[src/rtl/fpmul_pkg.sv]
`default_nettype none
// ============================================================================
//  Module      : fpmul_pkg
//  Description : Shared state encoding and IEEE-754 constants for the
//                sequential single-precision multiplier.
//  Revision    : 1.0 - initial release
// ============================================================================
package fpmul_pkg;

    // Controller states; encodings 3'b100..3'b111 are illegal
    typedef enum logic [2:0] {
        ST_IDLE = 3'b000,
        ST_LOAD = 3'b001,
        ST_ITER = 3'b010,
        ST_DONE = 3'b011
    } state_t;

    localparam int          BIAS    = 127;
    localparam int          EXP_MAX = 255;
    localparam logic [31:0] QNAN    = 32'h7FC0_0000;
    localparam int          MANT_W  = 24;

endpackage
`default_nettype wire

[src/rtl/fp32_seq_mul_if.sv]
`default_nettype none
// ============================================================================
//  Module      : fp32_seq_mul_if
//  Description : Operand request / result bundle of the sequential FP32
//                multiplier. The master issues operands, the slave multiplies.
//  Revision    : 1.0 - initial release
// ============================================================================
interface fp32_seq_mul_if;
    logic        start;
    logic [31:0] a;
    logic [31:0] b;
    logic        busy;
    logic        valid;
    logic [31:0] p;
    logic [2:0]  state;

    modport master (output start, a, b, input busy, valid, p, state);
    modport slave  (input start, a, b, output busy, valid, p, state);
endinterface
`default_nettype wire

[src/rtl/fpmul_ctrl_fsm.sv]
`default_nettype none
// ============================================================================
//  Module      : fpmul_ctrl_fsm
//  Description : Control state machine of the sequential FP32 multiplier.
//                DONE is held for two cycles: the first carries the pack
//                strobe, the second lets the result settle before IDLE.
//  Revision    : 1.0 - initial release
// ============================================================================
module fpmul_ctrl_fsm
    import fpmul_pkg::*;
(
    input  wire logic   clk,
    input  wire logic   rst_n,
    input  wire logic   start,
    input  wire logic   more,
    output state_t      o_state,
    output logic        o_busy,
    output logic        o_pack
);

    state_t r_state;
    logic   r_busy;
    logic   r_pack;

    // State register, next-state decision and registered control outputs
    always_ff @(posedge clk or negedge rst_n) begin
        if (!rst_n) begin
            r_state <= ST_IDLE;
            r_busy  <= 1'b0;
            r_pack  <= 1'b0;
        end else begin
            r_pack <= 1'b0;
            case (r_state)
                ST_IDLE: begin
                    if (start) begin
                        r_state <= ST_LOAD;
                        r_busy  <= 1'b1;
                    end
                end
                ST_LOAD: begin
                    r_state <= ST_ITER;
                end
                ST_ITER: begin
                    if (!more) begin
                        r_state <= ST_DONE;
                        r_pack  <= 1'b1;
                    end
                end
                ST_DONE: begin
                    // First DONE cycle still has the strobe up; leave on the second
                    if (!r_pack) begin
                        r_state <= ST_IDLE;
                        r_busy  <= 1'b0;
                    end
                end
                default: begin
                    r_state <= ST_IDLE;
                    r_busy  <= 1'b0;
                end
            endcase
        end
    end

    assign o_state = r_state;
    assign o_busy  = r_busy;
    assign o_pack  = r_pack;

endmodule
`default_nettype wire

[src/rtl/fp32_seq_mul.sv]
`default_nettype none
// ============================================================================
//  Module      : fp32_seq_mul
//  Description : Sequential IEEE-754 single-precision multiplier. Mantissas
//                are multiplied by shift-add, one bit per clock; special
//                operands still take the full, data-independent latency.
//                Optional macro FPMUL_RNE_EN selects round-to-nearest-even;
//                without it the product is truncated toward zero.
//  Revision    : 1.0 - initial release
// ============================================================================
module fp32_seq_mul
    import fpmul_pkg::*;
#(
    parameter int MANT_W = fpmul_pkg::MANT_W
)(
    input  wire logic       clk,
    input  wire logic       rst_n,
    fp32_seq_mul_if.slave   bus
);

    localparam int PW     = 2 * MANT_W;
    localparam int FRAC_W = MANT_W - 1;
    localparam int CNT_W  = $clog2(MANT_W);

    // Controller interface
    state_t w_state;
    logic   w_busy;
    logic   w_pack;
    logic   w_more;

    // Latched operands and unpacked fields
    logic [31:0]        r_a;
    logic [31:0]        r_b;
    logic               r_sign;
    logic [7:0]         r_ea;
    logic [7:0]         r_eb;
    logic [MANT_W-1:0]  r_mcand;
    logic [MANT_W-1:0]  r_mplier;
    logic [PW-1:0]      r_acc;
    logic [CNT_W-1:0]   r_cnt;
    logic               r_nan;
    logic               r_inf;
    logic               r_zero;
    logic [31:0]        r_p;
    logic               r_valid;

    fpmul_ctrl_fsm u_ctrl (
        .clk     (clk),
        .rst_n   (rst_n),
        .start   (bus.start),
        .more    (w_more),
        .o_state (w_state),
        .o_busy  (w_busy),
        .o_pack  (w_pack)
    );

    // ------------------------------------------------------------------
    // Unpack: denormal inputs (exp = 0) are flushed to zero
    // ------------------------------------------------------------------
    logic              w_zero_a, w_zero_b, w_inf_a, w_inf_b, w_nan_a, w_nan_b;
    logic [MANT_W-1:0] w_ma, w_mb;

    assign w_zero_a = (r_a[30:23] == 8'd0);
    assign w_zero_b = (r_b[30:23] == 8'd0);
    assign w_inf_a  = (r_a[30:23] == 8'hFF) && (r_a[22:0] == 23'd0);
    assign w_inf_b  = (r_b[30:23] == 8'hFF) && (r_b[22:0] == 23'd0);
    assign w_nan_a  = (r_a[30:23] == 8'hFF) && (r_a[22:0] != 23'd0);
    assign w_nan_b  = (r_b[30:23] == 8'hFF) && (r_b[22:0] != 23'd0);
    assign w_ma     = w_zero_a ? '0 : {1'b1, r_a[22:0]};
    assign w_mb     = w_zero_b ? '0 : {1'b1, r_b[22:0]};

    // ------------------------------------------------------------------
    // Shift-add step: add multiplicand into the upper half, shift right
    // ------------------------------------------------------------------
    logic [MANT_W-1:0] w_addend;
    logic [MANT_W:0]   w_sum;
    logic [PW-1:0]     w_acc_next;

    assign w_addend   = r_mplier[0] ? r_mcand : '0;
    assign w_sum      = {1'b0, r_acc[PW-1:MANT_W]} + {1'b0, w_addend};
    assign w_acc_next = {w_sum, r_acc[MANT_W-1:1]};
    assign w_more     = (r_cnt != '0);

    // ------------------------------------------------------------------
    // Normalize: bring the leading one to the top bit of the product
    // ------------------------------------------------------------------
    logic              w_top;
    logic [PW-1:0]     w_norm;
    logic [FRAC_W-1:0] w_frac_t;
    logic [9:0]        w_exp_base;
    logic [FRAC_W-1:0] w_frac;
    logic [9:0]        w_exp;
    logic              w_unused_norm;

    assign w_top      = r_acc[PW-1];
    assign w_norm     = w_top ? r_acc : {r_acc[PW-2:0], 1'b0};
    assign w_frac_t   = w_norm[PW-2:MANT_W];
    assign w_exp_base = {2'b00, r_ea} + {2'b00, r_eb} - 10'(BIAS) + {9'd0, w_top};

`ifdef FPMUL_RNE_EN
    logic              w_guard, w_round, w_sticky, w_rnd_up;
    logic [FRAC_W:0]   w_frac_inc;

    assign w_guard       = w_norm[MANT_W-1];
    assign w_round       = w_norm[MANT_W-2];
    assign w_sticky      = |w_norm[MANT_W-3:0];
    assign w_rnd_up      = w_guard & (w_round | w_sticky | w_frac_t[0]);
    assign w_frac_inc    = {1'b0, w_frac_t} + {{FRAC_W{1'b0}}, w_rnd_up};
    // A carry out of the fraction leaves it all-zero and bumps the exponent
    assign w_frac        = w_frac_inc[FRAC_W-1:0];
    assign w_exp         = w_exp_base + {9'd0, w_frac_inc[FRAC_W]};
    assign w_unused_norm = w_norm[PW-1];
`else
    assign w_frac        = w_frac_t;
    assign w_exp         = w_exp_base;
    assign w_unused_norm = ^{w_norm[PW-1], w_norm[MANT_W-1:0]};
`endif

    // ------------------------------------------------------------------
    // Pack with special-case priority: NaN, inf, zero, overflow, underflow
    // ------------------------------------------------------------------
    logic [31:0] w_result;

    // Final result selection
    always_comb begin
        w_result = {r_sign, w_exp[7:0], w_frac};
        if (r_nan) begin
            w_result = QNAN;
        end else if (r_inf) begin
            w_result = {r_sign, 8'hFF, 23'd0};
        end else if (r_zero) begin
            w_result = {r_sign, 31'd0};
        end else if ($signed(w_exp) >= $signed(10'(EXP_MAX))) begin
            w_result = {r_sign, 8'hFF, 23'd0};
        end else if ($signed(w_exp) <= $signed(10'd0)) begin
            w_result = {r_sign, 31'd0};
        end
    end

    // Datapath registers sequenced by the controller state
    always_ff @(posedge clk or negedge rst_n) begin
        if (!rst_n) begin
            r_a      <= '0;
            r_b      <= '0;
            r_sign   <= 1'b0;
            r_ea     <= '0;
            r_eb     <= '0;
            r_mcand  <= '0;
            r_mplier <= '0;
            r_acc    <= '0;
            r_cnt    <= '0;
            r_nan    <= 1'b0;
            r_inf    <= 1'b0;
            r_zero   <= 1'b0;
            r_p      <= '0;
            r_valid  <= 1'b0;
        end else begin
            r_valid <= w_pack;
            if (w_pack) begin
                r_p <= w_result;
            end
            case (w_state)
                ST_IDLE: begin
                    if (bus.start) begin
                        r_a <= bus.a;
                        r_b <= bus.b;
                    end
                end
                ST_LOAD: begin
                    r_sign   <= r_a[31] ^ r_b[31];
                    r_ea     <= r_a[30:23];
                    r_eb     <= r_b[30:23];
                    r_mcand  <= w_ma;
                    r_mplier <= w_mb;
                    r_acc    <= '0;
                    r_cnt    <= CNT_W'(MANT_W - 1);
                    r_nan    <= w_nan_a | w_nan_b | (w_zero_a & w_inf_b) | (w_inf_a & w_zero_b);
                    r_inf    <= w_inf_a | w_inf_b;
                    r_zero   <= w_zero_a | w_zero_b;
                end
                ST_ITER: begin
                    r_acc    <= w_acc_next;
                    r_mplier <= r_mplier >> 1;
                    if (w_more) begin
                        r_cnt <= r_cnt - 1'b1;
                    end
                end
                default: begin
                end
            endcase
        end
    end

    assign bus.busy  = w_busy;
    assign bus.valid = r_valid;
    assign bus.p     = r_p;
    assign bus.state = w_state;

endmodule
`default_nettype wire

[src/flat_wrapper.sv]
// flat-port wrapper written by rule: the top's interface ports become plain ports
module fp32_seq_mul_flat import fpmul_pkg::*;
#(
    parameter int MANT_W = fpmul_pkg::MANT_W
)
  (clk, rst_n, bus_start, bus_a, bus_b, bus_busy, bus_valid, bus_p, bus_state);
  fp32_seq_mul_if bus_i ();
  input  wire logic clk;
  input  wire logic rst_n;
  input wire logic [$bits(bus_i.start)-1:0] bus_start;
  input wire logic [$bits(bus_i.a)-1:0] bus_a;
  input wire logic [$bits(bus_i.b)-1:0] bus_b;
  output wire logic [$bits(bus_i.busy)-1:0] bus_busy;
  output wire logic [$bits(bus_i.valid)-1:0] bus_valid;
  output wire logic [$bits(bus_i.p)-1:0] bus_p;
  output wire logic [$bits(bus_i.state)-1:0] bus_state;
  assign bus_i.start = bus_start;
  assign bus_i.a = bus_a;
  assign bus_i.b = bus_b;
  assign bus_busy = bus_i.busy;
  assign bus_valid = bus_i.valid;
  assign bus_p = bus_i.p;
  assign bus_state = bus_i.state;
  fp32_seq_mul #(.MANT_W(MANT_W)) u_core (.clk(clk), .rst_n(rst_n), .bus(bus_i));
endmodule
[config.mk]
export PLATFORM = ihp-sg13g2
export DESIGN_NAME = fp32_seq_mul_flat
export DESIGN_NICKNAME = d
export VERILOG_FILES = /design/src/rtl/fpmul_pkg.sv /design/src/rtl/fp32_seq_mul_if.sv /design/src/rtl/fpmul_ctrl_fsm.sv /design/src/rtl/fp32_seq_mul.sv /design/src/flat_wrapper.sv
export SDC_FILE = /design/constraint.sdc
export NUM_CORES = 1
export LEC_CHECK = 0
export BUFFER_PORTS_ARGS = -buffer_cell sg13g2_buf_4
export CORE_ASPECT_RATIO = 1.4
export CORE_MARGIN = 22
export CORE_UTILIZATION = 30
export CTS_CLUSTER_DIAMETER = 200
export DETAILED_ROUTE_END_ITERATION = 16
export MAX_ROUTING_LAYER = Metal4
export SETUP_SLACK_MARGIN = 0.4
export SLEW_MARGIN = 20
export SYNTH_ARGS = -nofsm -noshare
export SYNTH_HDL_FRONTEND = slang
export SYNTH_SLANG_ARGS = --single-unit
[constraint.sdc]
create_clock -name clk -period 2.05 [get_ports clk]
set_input_delay 0.205 -clock clk [delete_from_list [all_inputs] [get_ports clk]]
set_output_delay 0.205 -clock clk [all_outputs]
set_load 0.05 [all_outputs]
==> out/qor.yml, run 1 <==
maxCapViolations: 0
worstHoldPathType: "in -> reg"
cts_root_buf: "buf_16"
period_share: 0.978
via_per_inst: 6.38
finClkSkew_ps: 11.3
gp_congestion: 0.632
drtPass1Iterations: 5
start_util: 0.303
synth_cells: 1271
tightest_slew_ps: 527
hp-start: "bus_a[7]"
grt_pass1_vias: 9997
area_growth_pct: 22.4
clkSinkCount: 199
diodes: 0
wl_metal3_um: 19000
crit_start: "u_core.r_mplier[0]"
path_delay_family: "simple AND/OR/NAND/NOR gates"
critPathMaxStageDelay_ps: 210
cp_cell_sequence: "buf_2 > buf_8 > buf_2 > buf_2 > o21ai_1 > nand3_1 > o21ai_1 > nand3_1 > or2_1 > a21oi_2 > o21ai_1 > a221oi_1 > or4_1 > buf_1 > nand2_2 > a221oi_1"
drt-metal2-wl_um: 22300
tritoncts: "built"
hold_viol: 0
top_layer: "Metal4"
crit_type: "reg -> reg"
p_leak_uw: 2.88
die_h_um: 356
h-tree-depth: 5
die-area_mm2: 0.0952
yosys.area.top_type_share: 0.466
drv_slew: 0
drv_fanout: 1
synth-main-ff-cell: "dfrbpq_1"
dp.cells: 1440
cp_slowest_cell: "dfrbpq_2"
drcViolationCount: 0
powerDensity_mw_per_mm2: 804
synth-seq-cells: 199
hpwl_um: 33700
avgSynthCellArea_um2: 16.4
outcome: "complete, but fails checks"
grt_max_degree: 17
ys_types: 35
grt_pass1_wl_um: 66900
p_total_uw: 20600
dp_slack_ps: 2.47
die_w_um: 267
violations: "fanout limit"
wirelength_um: 42900
wl_per_cell_um: 27.9
n_fill_cell: 4351
finalNetCount: 1600
layout.cells.most_common: "dfrbpq_1"
min_period_ps: 2000
instances_no_fill: 1538
ir_drop_mv: 8.85
postCtsHoldBufs: 0
setup_viol: 0
rsz0062_at_grt: "true"
crit_arrival_ps: 2160
num_tap_cells: 0
antenna_found_initial: 0
syn_nets: 1338
drt-initial-drc-count: 488
max_slew_margin: 0.790
core_area_mm2: 0.0690
max_clock_freq_ghz: 0.499
synth_top_area_cell: "dfrbpq_1"
ioPinCount: 104
overflow: 0
hold_slack_ps: 105
layout_setup_ws_ps: 45.3
drive_above_1_share: 0.151
synthTopCellsByArea: "dfrbpq_1, mux2_1, o21ai_1"
cts_made_buffers: 49
cts.clk_slew.worst_paths_ps: 20
clock_latency_ps: 300
seq_area_frac_synth: 0.466
crit_path_max_fanout: 8
cts.path.max_buffers: 3
endpoint_kind: "register"
rr_startpoint: "u_core.r_mplier[0]"
wl_metal4_um: 1560
start_kind: "register"
critical_path_buf_inv_count: 5
rows: 82
vias: 9811
worstPathRequired_ps: 2200
synthesis.area_mm2: 0.0209
layout_common_cells: "dfrbpq_1, buf_1, o21ai_1"
ant_nets: 0
track_usage: 0.0823
numPortBuffers: 102
synth_warnings: 1
==> layout make-up <==
| type | instances | area (um^2) | share of cell area |
|---|---|---|---|
| multi-input combinational | 909 | 9920 | 0.388 |
| sequential | 199 | 9770 | 0.382 |
| timing repair buffer | 326 | 3360 | 0.131 |
| clock buffer | 49 | 2220 | 0.0869 |
| inverter | 47 | 261 | 0.0102 |
| clock inverter | 7 | 38.1 | 0.00149 |
| tie | 1 | 7.26 | 0.000284 |
==> stage by stage <==
stage | util | setup TNS [ps] | instance area (um^2)
floorplan | - | 0 | 21000
CTS | 0.365 | 0 | 25200
detailed placement | 0.328 | 0 | 22700
finish | 0.370 | 0 | 25600
global placement | 0.328 | 0 | 22700
global route | 0.370 | -289 | 25600
==> power breakdown <==
part | internal [uW] | total [uW] | switching (uW)
Clock | 3470 | 4850 | 1380
Combinational | 3240 | 6950 | 3710
Sequential | 7680 | 8750 | 1070
Total | 14400 | 20600 | 6170
==> final timing paths <==
path,to,cells past startpoint,slack [ps]
min in group asynchronous,u_core.r_mplier[19],2,290
hold / removal,u_core.r_a[7],2,100
setup reg to reg,u_core.r_acc[47],16,50
max in group asynchronous,u_core.u_ctrl.o_busy,4,1240
hold reg to reg,u_core.bus.p[18],2,290
setup / recovery,u_core.r_acc[47],16,50
==> worst register-to-register path: stages, from the launching register on <==
cell and delay [ps]:
dfrbpq_2 210, buf_2 110, buf_8 90, buf_2 100, buf_2 110, o21ai_1 50, nand3_1 100, o21ai_1 60
nand3_1 100, or2_1 130, a21oi_2 80, o21ai_1 100, a221oi_1 160, or4_1 200, buf_1 100, nand2_2 40
a221oi_1 110
==> metal layers <==
metal / GRT usage / up-vias
Metal4: 0.000318 / 0
Metal1: - / 5100
Metal3: 0.0943 / 268
Metal5: - / -
Metal2: 0.149 / 4443
==> cells in the mapped netlist (17+ instances only) <==
cell type,n
buf_1,81
xor2_1,21
buf_4,17
nand2_1,152
nand3_1,32
dfrbpq_1,199
and2_1,36
nor4_1,21
a22oi_1,43
xnor2_1,40
nor2_1,61
a21o_1,47
nor3_1,21
inv_1,46
mux2_1,114
o21ai_1,165
a21oi_1,52
==> state kept, by name (all words and copies together), names as in the netlist <==
name / flops
u_core.u_ctrl.o_pack: 1
u_core.r_b: 32
u_core.r_zero: 1
u_core.r_eb: 8
u_core.u_ctrl.o_busy: 1
u_core.r_cnt: 5
u_core.r_nan: 1
u_core.r_a: 32
u_core.r_mcand: 24
u_core.r_ea: 8
u_core.r_sign: 1
u_core.r_acc: 25
u_core.u_ctrl.o_state: 2
u_core.bus.p: 32
u_core.r_mplier: 24
u_core.r_inf: 1
u_core.bus.valid: 1
==> cell families (layout without fill, tap and decap cells) <==
| group | count (synthesis) | count (layout) | share of synthesized area |
|---|---|---|---|
| AO/OA/AOI/OAI | 323 | 323 | 0.156 |
| other | 1 | 1 | 0.000347 |
| multiplexers | 114 | 114 | 0.0990 |
| buffers and inverters | 162 | 429 | 0.0661 |
| XOR/XNOR | 61 | 61 | 0.0424 |
| flip-flops | 199 | 199 | 0.466 |
| AND/OR/NAND/NOR | 411 | 411 | 0.170 |
==> timing repair <==
| item | CTS | global route |
|---|---|---|
| pin swaps | 28 | 43 |
| hold endpoints to repair | 0 | 0 |
| gates resized for setup | 32 | 35 |
| cloned | 0 | 0 |
| setup buffers | 23 | 19 |
| setup endpoints to repair | 50 | 60 |
Power figures use the tool's default switching activity.
==> run 2: changes to the inputs <==
--- a/config.mk
+++ b/config.mk
@@ -16,4 +16,5 @@
 export SLEW_MARGIN = 20
 export SYNTH_ARGS = -nofsm -noshare
 export SYNTH_HDL_FRONTEND = slang
+export SYNTH_HIERARCHICAL = 1
 export SYNTH_SLANG_ARGS = --single-unit
==> out/qor.yml, run 2 <==
outcome: "complete, but fails checks"
violations: "fanout limit, setup timing"
grt_pass1_wl_um: 63700  # -4.8%
drv_slew: 0  # unchanged
max_slew_margin: 0.853  # +0.0636
cp_common_cell: "a21o_1"
seq_area_mm2: 0.00977  # unchanged
ioPinCount: 104  # unchanged
crit_type: "reg -> reg"
hold_depth: 2  # unchanged
synth_cells: 1207  # -5.0%
finalNetCount: 1623  # +1.4%
crit_path_max_fanout: 7  # -1
cts.clk_slew.worst_paths_ps: 20  # about the same
grt_pass1_vias: 9615  # -3.8%
crit_arrival_ps: 2360  # +200 ps
clock_latency_ps: 300  # about the same
synth_top_area_cell: "dfrbpq_1"
via_per_inst: 6.09  # -4.5%
start_util: 0.304  # +0.000961
crit_start: "u_core/r_ea[0]"
hold_slack_ps: 92.4  # -12.4 ps
rows: 80  # -2.4%
worstHoldPathType: "in -> reg"
maxCapViolations: 0  # unchanged
hpwl_um: 32500  # -3.4%
p_total_uw: 18000  # -12%
critPathMaxStageDelay_ps: 210  # about the same
layout_common_cells: "buf_1, dfrbpq_1, nand2_1"
diodes: 0  # unchanged
yosys.area.top_type_share: 0.486  # +0.0196
overflow: 0  # unchanged
n_fill_cell: 4074  # -6.4%
hp-start: "bus_b[20]"
cts_made_buffers: 49  # unchanged
drcViolationCount: 0  # unchanged
numPortBuffers: 102  # unchanged
path_delay_family: "compound AO/OA/AOI/OAI gates"
core_area_mm2: 0.0660  # -4.3%
syn_nets: 1274  # -4.8%
r2r_cells: 15  # -1
dp.cells: 1452  # +0.83%
ys_types: 38  # +8.6%
die_w_um: 263  # -1.7%
synth-seq-cells: 199  # unchanged
synthTopCellsByArea: "dfrbpq_1, mux2_1, nand2_1"
worstPathRequired_ps: 2230  # +30 ps
critical_path_buf_inv_count: 3  # -2
tightest_slew_ps: 367  # -160 ps
finClkSkew_ps: 13.7  # +2.36 ps
tritoncts: "built"
track_usage: 0.0824  # about the same
power_frac_comb: 0.273  # -0.065
p_seq_frac: 0.457  # +0.031
cp_slowest_cell: "a221oi_1"
synth_warnings: 5  # +4
period_share: 1.07  # +0.0873
gp_congestion: 0.628  # -0.63%
multiInputGateArea_mm2: 0.00922  # -7.1%
p_sw_uw: 4800  # -22%
num_tap_cells: 0  # unchanged
hold_viol: 0  # unchanged
p_leak_uw: 2.71  # -5.9%
drtPass1Iterations: 5  # unchanged
max_clock_freq_ghz: 0.458  # -8.2%
avgSynthCellArea_um2: 16.6  # +1.1%
wl_per_cell_um: 26.5  # -4.8%
wirelength_um: 41500  # -3.2%
area_growth_pct: 27.3
setup_viol: 35  # +35
min_period_ps: 2180  # +179 ps
ant_nets: 0  # unchanged
rsz0062_at_grt: "true"
drive_above_1_share: 0.156  # +0.00526
yosys-top-cells-count: "dfrbpq_1, nand2_1, o21ai_1"
cts_root_buf: "buf_16"
die_h_um: 350  # -1.8%
seq_area_frac_synth: 0.486  # +0.0196
rr_startpoint: "u_core/r_ea[0]"
r2r_end: "u_core/bus.p[4]"
cts.path.max_buffers: 3  # unchanged
clkSinkCount: 199  # unchanged
endpoint_kind: "register"
drt-initial-drc-count: 477  # -2.3%
powerDensity_mw_per_mm2: 706  # -12%
r2r_slack_ps: -130  # -180 ps
cp_cell_sequence: "a21oi_1 > a21o_1 > a22oi_1 > a21o_2 > a21o_2 > nand4_1 > a221oi_1 > buf_2 > a21o_1 > o21ai_1 > a221oi_1 > nor3_2 > buf_8 > buf_4 > a21o_1"
h-tree-depth: 5  # unchanged
synth-main-ff-cell: "dfrbpq_1"
die-area_mm2: 0.0919  # -3.5%
synth.most_common_cell: "dfrbpq_1"
antenna_found_initial: 0  # unchanged
instances_no_fill: 1563  # +1.6%
start_kind: "register"
netSwitchingFraction: 0.267  # -0.0333
vias: 9525  # -2.9%
drv_fanout: 1  # unchanged
layout.cells.most_common: "buf_1"
pwr-share-clk: 0.270  # +0.034
grt_max_degree: 17  # unchanged
layout_setup_ws_ps: -134  # -179 ps
holdPathEnd: "u_core/r_b[20]"
internal_power_uw: 13200  # -8.2%
ir_drop_mv: 13.5  # +53%
synthesis.area_mm2: 0.0201  # -4.0%
[run 2: final cells by class]
type | instances | area share
Tie cell | 1 | 0.000284
Clock inverter | 7 | 0.00149
Sequential cell | 199 | 0.383
Multi-Input combinational cell | 851 | 0.361
Inverter | 46 | 0.00995
Clock buffer | 51 | 0.0876
Timing Repair Buffer | 408 | 0.157
[run 2: power by group through the flow]
stage	clock network (uW)	logic, uW	registers (uW)
2_1_floorplan	0	3480	7990
3_3_place_gp	0	4550	8250
3_5_place_dp	0	4660	8270
4_1_cts	4910	4840	8250
5_1_grt	5090	5430	8390
6_report	4870	4920	8230
[run 2: routing by layer]
| layer | wire length [um] | track usage | vias to the layer above |
|---|---|---|---|
| Metal4 | 1280 | 0.00165 | 0 |
| Metal3 | 17000 | 0.0880 | 223 |
| Metal5 | 0 | - | - |
| Metal2 | 23200 | 0.156 | 4271 |
| Metal1 | - | - | 5031 |
[run 2: how the worst max path moves through the flow]
stage                        to  slack, ps  cells past startpoint
2_1_floorplan  u_core/bus.p[19]       -160                     18
3_3_place_gp    u_core/bus.p[4]       -170                     17
3_5_place_dp    u_core/bus.p[4]       -230                     15
4_1_cts        u_core/bus.p[22]        -90                     15
5_1_grt        u_core/bus.p[13]       -320                     15
6_report        u_core/bus.p[4]       -130                     15
[run 2: repair_timing]
item,4_1_cts,5_1_grt
hold buffers,0,9
resized for setup,42,15
endpoints found under the setup margin,47,58
setup buffers,28,16
endpoints found under the hold margin,0,9
pin swaps,36,32
[run 2: cells by family after synthesis]
family | share of synthesized area
buf+inv | 0.0626
flops | 0.486
mux | 0.0886
xor+xnor | 0.0456
simple gates | 0.175
other cells | 0.000362
compound gates | 0.142
[run 2: stage by stage]
stage	setup TNS (ps)	instance area (um^2)	worst slack, ps	util
final	-3090	25500	-134	0.387
after global routing	-9310	25500	-324	0.387
after CTS	-1940	25200	-92.6	0.381
after detailed placement	-5680	22500	-225	0.341
after global placement	-3670	22500	-169	0.341
after floorplan	-3400	20100	-157	-
==> run 3: changes to the inputs <==
--- a/config.mk
+++ b/config.mk
@@ -12,6 +12,7 @@
 export CTS_CLUSTER_DIAMETER = 200
 export DETAILED_ROUTE_END_ITERATION = 16
 export MAX_ROUTING_LAYER = Metal4
+export PLACE_DENSITY = 0.54
 export SETUP_SLACK_MARGIN = 0.4
 export SLEW_MARGIN = 20
 export SYNTH_ARGS = -nofsm -noshare
==> out/qor.yml, run 3 (synthesis results as in run 2) <==
hold_depth: 2  # unchanged
ant_nets: 0  # unchanged
netSwitchingFraction: 0.266  # -0.000426
h-tree-depth: 5  # unchanged
num_tap_cells: 0  # unchanged
drv_fanout: 1  # unchanged
outcome: "complete, but fails checks"
tritoncts: "built"
start_util: 0.304  # unchanged
grt_pass1_vias: 9784  # +1.8%
drcViolationCount: 0  # unchanged
drtPass1Iterations: 5  # unchanged
worstPathRequired_ps: 2230  # about the same
hold_viol: 0  # unchanged
critPathMaxStageDelay_ps: 200  # about the same
ioPinCount: 104  # unchanged
cts_root_buf: "buf_16"
start_kind: "register"
die-area_mm2: 0.0919  # unchanged
layout.cells.most_common: "buf_1"
clock_latency_ps: 300  # about the same
maxCapViolations: 0  # unchanged
setup_viol: 32  # -8.6%
drv_slew: 0  # unchanged
rsz0062_at_grt: "true"
crit_arrival_ps: 2370  # about the same
grtUsagemetal3: 0.0955  # +0.00746
finalSetupTns_ps: -3180  # -88.5 ps
area_growth_pct: 27.3  # about the same
cts_made_buffers: 49  # unchanged
violations: "fanout limit, setup timing"
tightest_slew_ps: 488  # +121 ps
rows: 80  # unchanged
grt_pass1_wl_um: 65600  # +3.0%
crit_type: "reg -> reg"
core_area_mm2: 0.0660  # unchanged
cp_slowest_cell: "dfrbpq_2"
max_clock_freq_ghz: 0.457  # -0.30%
numPortBuffers: 102  # unchanged
busiest_layer: "Metal2"
drt-initial-drc-count: 414  # -13%
clkSinkCount: 199  # unchanged
vias: 9324  # -2.1%
wirelength_um: 41700  # +0.40%
seq_area_mm2: 0.00976  # about the same
die_w_um: 263  # unchanged
grt_max_degree: 17  # unchanged
power_frac_comb: 0.273  # about the same
via_per_inst: 5.92  # -2.9%
p_sw_uw: 4800  # about the same
metal2_usage: 0.155  # -0.000802
multiInputGateArea_mm2: 0.00922  # about the same
max_slew_margin: 0.805  # -0.0481
drive_above_1_share: 0.164  # +0.00823
worstHoldPathType: "in -> reg"
antenna_found_initial: 0  # unchanged
finalNetCount: 1637  # +0.86%
cts.clk_slew.worst_paths_ps: 20  # about the same
n_fill_cell: 4200  # +3.1%
pwr-share-clk: 0.270  # about the same
powerDensity_mw_per_mm2: 706  # about the same
diodes: 0  # unchanged
r2r_cells: 15  # unchanged
min_period_ps: 2190  # +6.49 ps
die_h_um: 350  # unchanged
endpoint_kind: "register"
cts.path.max_buffers: 3  # unchanged
layout_setup_ws_ps: -140  # -6.49 ps
internal_power_uw: 13200  # +0.13%
crit_path_max_fanout: 8  # +1
finClkSkew_ps: 12.8  # -0.860 ps
use_metal4: 0  # -0.00165
layout_common_cells: "buf_1, dfrbpq_1, nand2_1"
overflow: 0  # unchanged
hpwl_um: 33000  # +1.6%
wl_per_cell_um: 26.4  # -0.42%
gp_congestion: 0.614  # -2.3%
p_seq_frac: 0.457  # about the same
ir_drop_mv: 17.0  # +26%
postCtsHoldBufs: 0  # unchanged
finalCoreUtilization: 0.387  # about the same
period_share: 1.07  # +0.00316
hold_slack_ps: 96.5  # +4.06 ps
p_leak_uw: 2.69  # -1.0%
cp_cell_sequence: "a21oi_1 > a21o_1 > a22oi_1 > a21o_2 > a21o_2 > nand4_1 > a221oi_1 > a22oi_1 > buf_2 > a21oi_2 > o21ai_1 > nor3_2 > buf_8 > buf_4 > a21o_1"
track_usage: 0.0845  # +0.00216
## run 3: cell count changes in the layout (fill, tap and decap cells not counted), sizes merged
cell / delta
buf: +22
dlygate4sd3: -9
## run 3: final cells by class
cell class                      instances  area share
Clock buffer                           50      0.0873
Clock inverter                          7     0.00149
Inverter                               46     0.00995
Multi-Input combinational cell        851       0.361
Sequential cell                       199       0.382
Tie cell                                1    0.000284
Timing Repair Buffer                  422       0.158
## run 3: worst max-delay path, delay by kind of cell, from the launching register on
family / cells / cell delay, ps
compound gates: 10 / 1250
buf+inv: 3 / 340
simple gates: 2 / 280
flops: 1 / 200
## run 3: worst paths after layout
path                            startpoint                 end  slack, ps
max                         u_core/r_eb[0]     u_core/bus.p[3]       -140
min                              bus_b[15]      u_core/r_b[15]        100
max reg2reg                 u_core/r_eb[0]     u_core/bus.p[3]       -140
min reg2reg                u_core/r_cnt[2]     u_core/r_cnt[2]        290
max in group asynchronous            rst_n  u_core/r_mcand[11]       1250
min in group asynchronous            rst_n      u_core/r_b[18]        240
## run 3: power groups by stage
stage	combinational (uW)	sequential [uW]	clock, uW
after global placement	4620	8280	0
final	4920	8240	4880
after CTS	4890	8280	4930
after detailed placement	4690	8300	0
after floorplan	3480	7990	0
after global routing	5480	8430	5110
## run 3: routing by layer
metal   wire length (um)  vias up
Metal5                 0        -
Metal4               797        0
Metal3             18100      145
Metal2             22800     4130
Metal1                 -     5049
## run 3: timing repair
| item | CTS | global route |
|---|---|---|
| pin swaps | 49 | 27 |
| endpoints found under the setup margin | 45 | 48 |
| setup buffers | 40 | 11 |
| gates resized for setup | 40 | 18 |
## run 3: stage by stage
step / instance area [um^2] / setup WS, ps / instances / power (uW)
floorplan: 20100 / -157 / 1207 / 11500
global placement: 22600 / -333 / 1468 / 12900
detailed placement: 22600 / -382 / 1468 / 13000
CTS: 25400 / -88.0 / 1565 / 18100
global route: 25500 / -295 / 1576 / 19000
finish: 25500 / -140 / 1576 / 18000
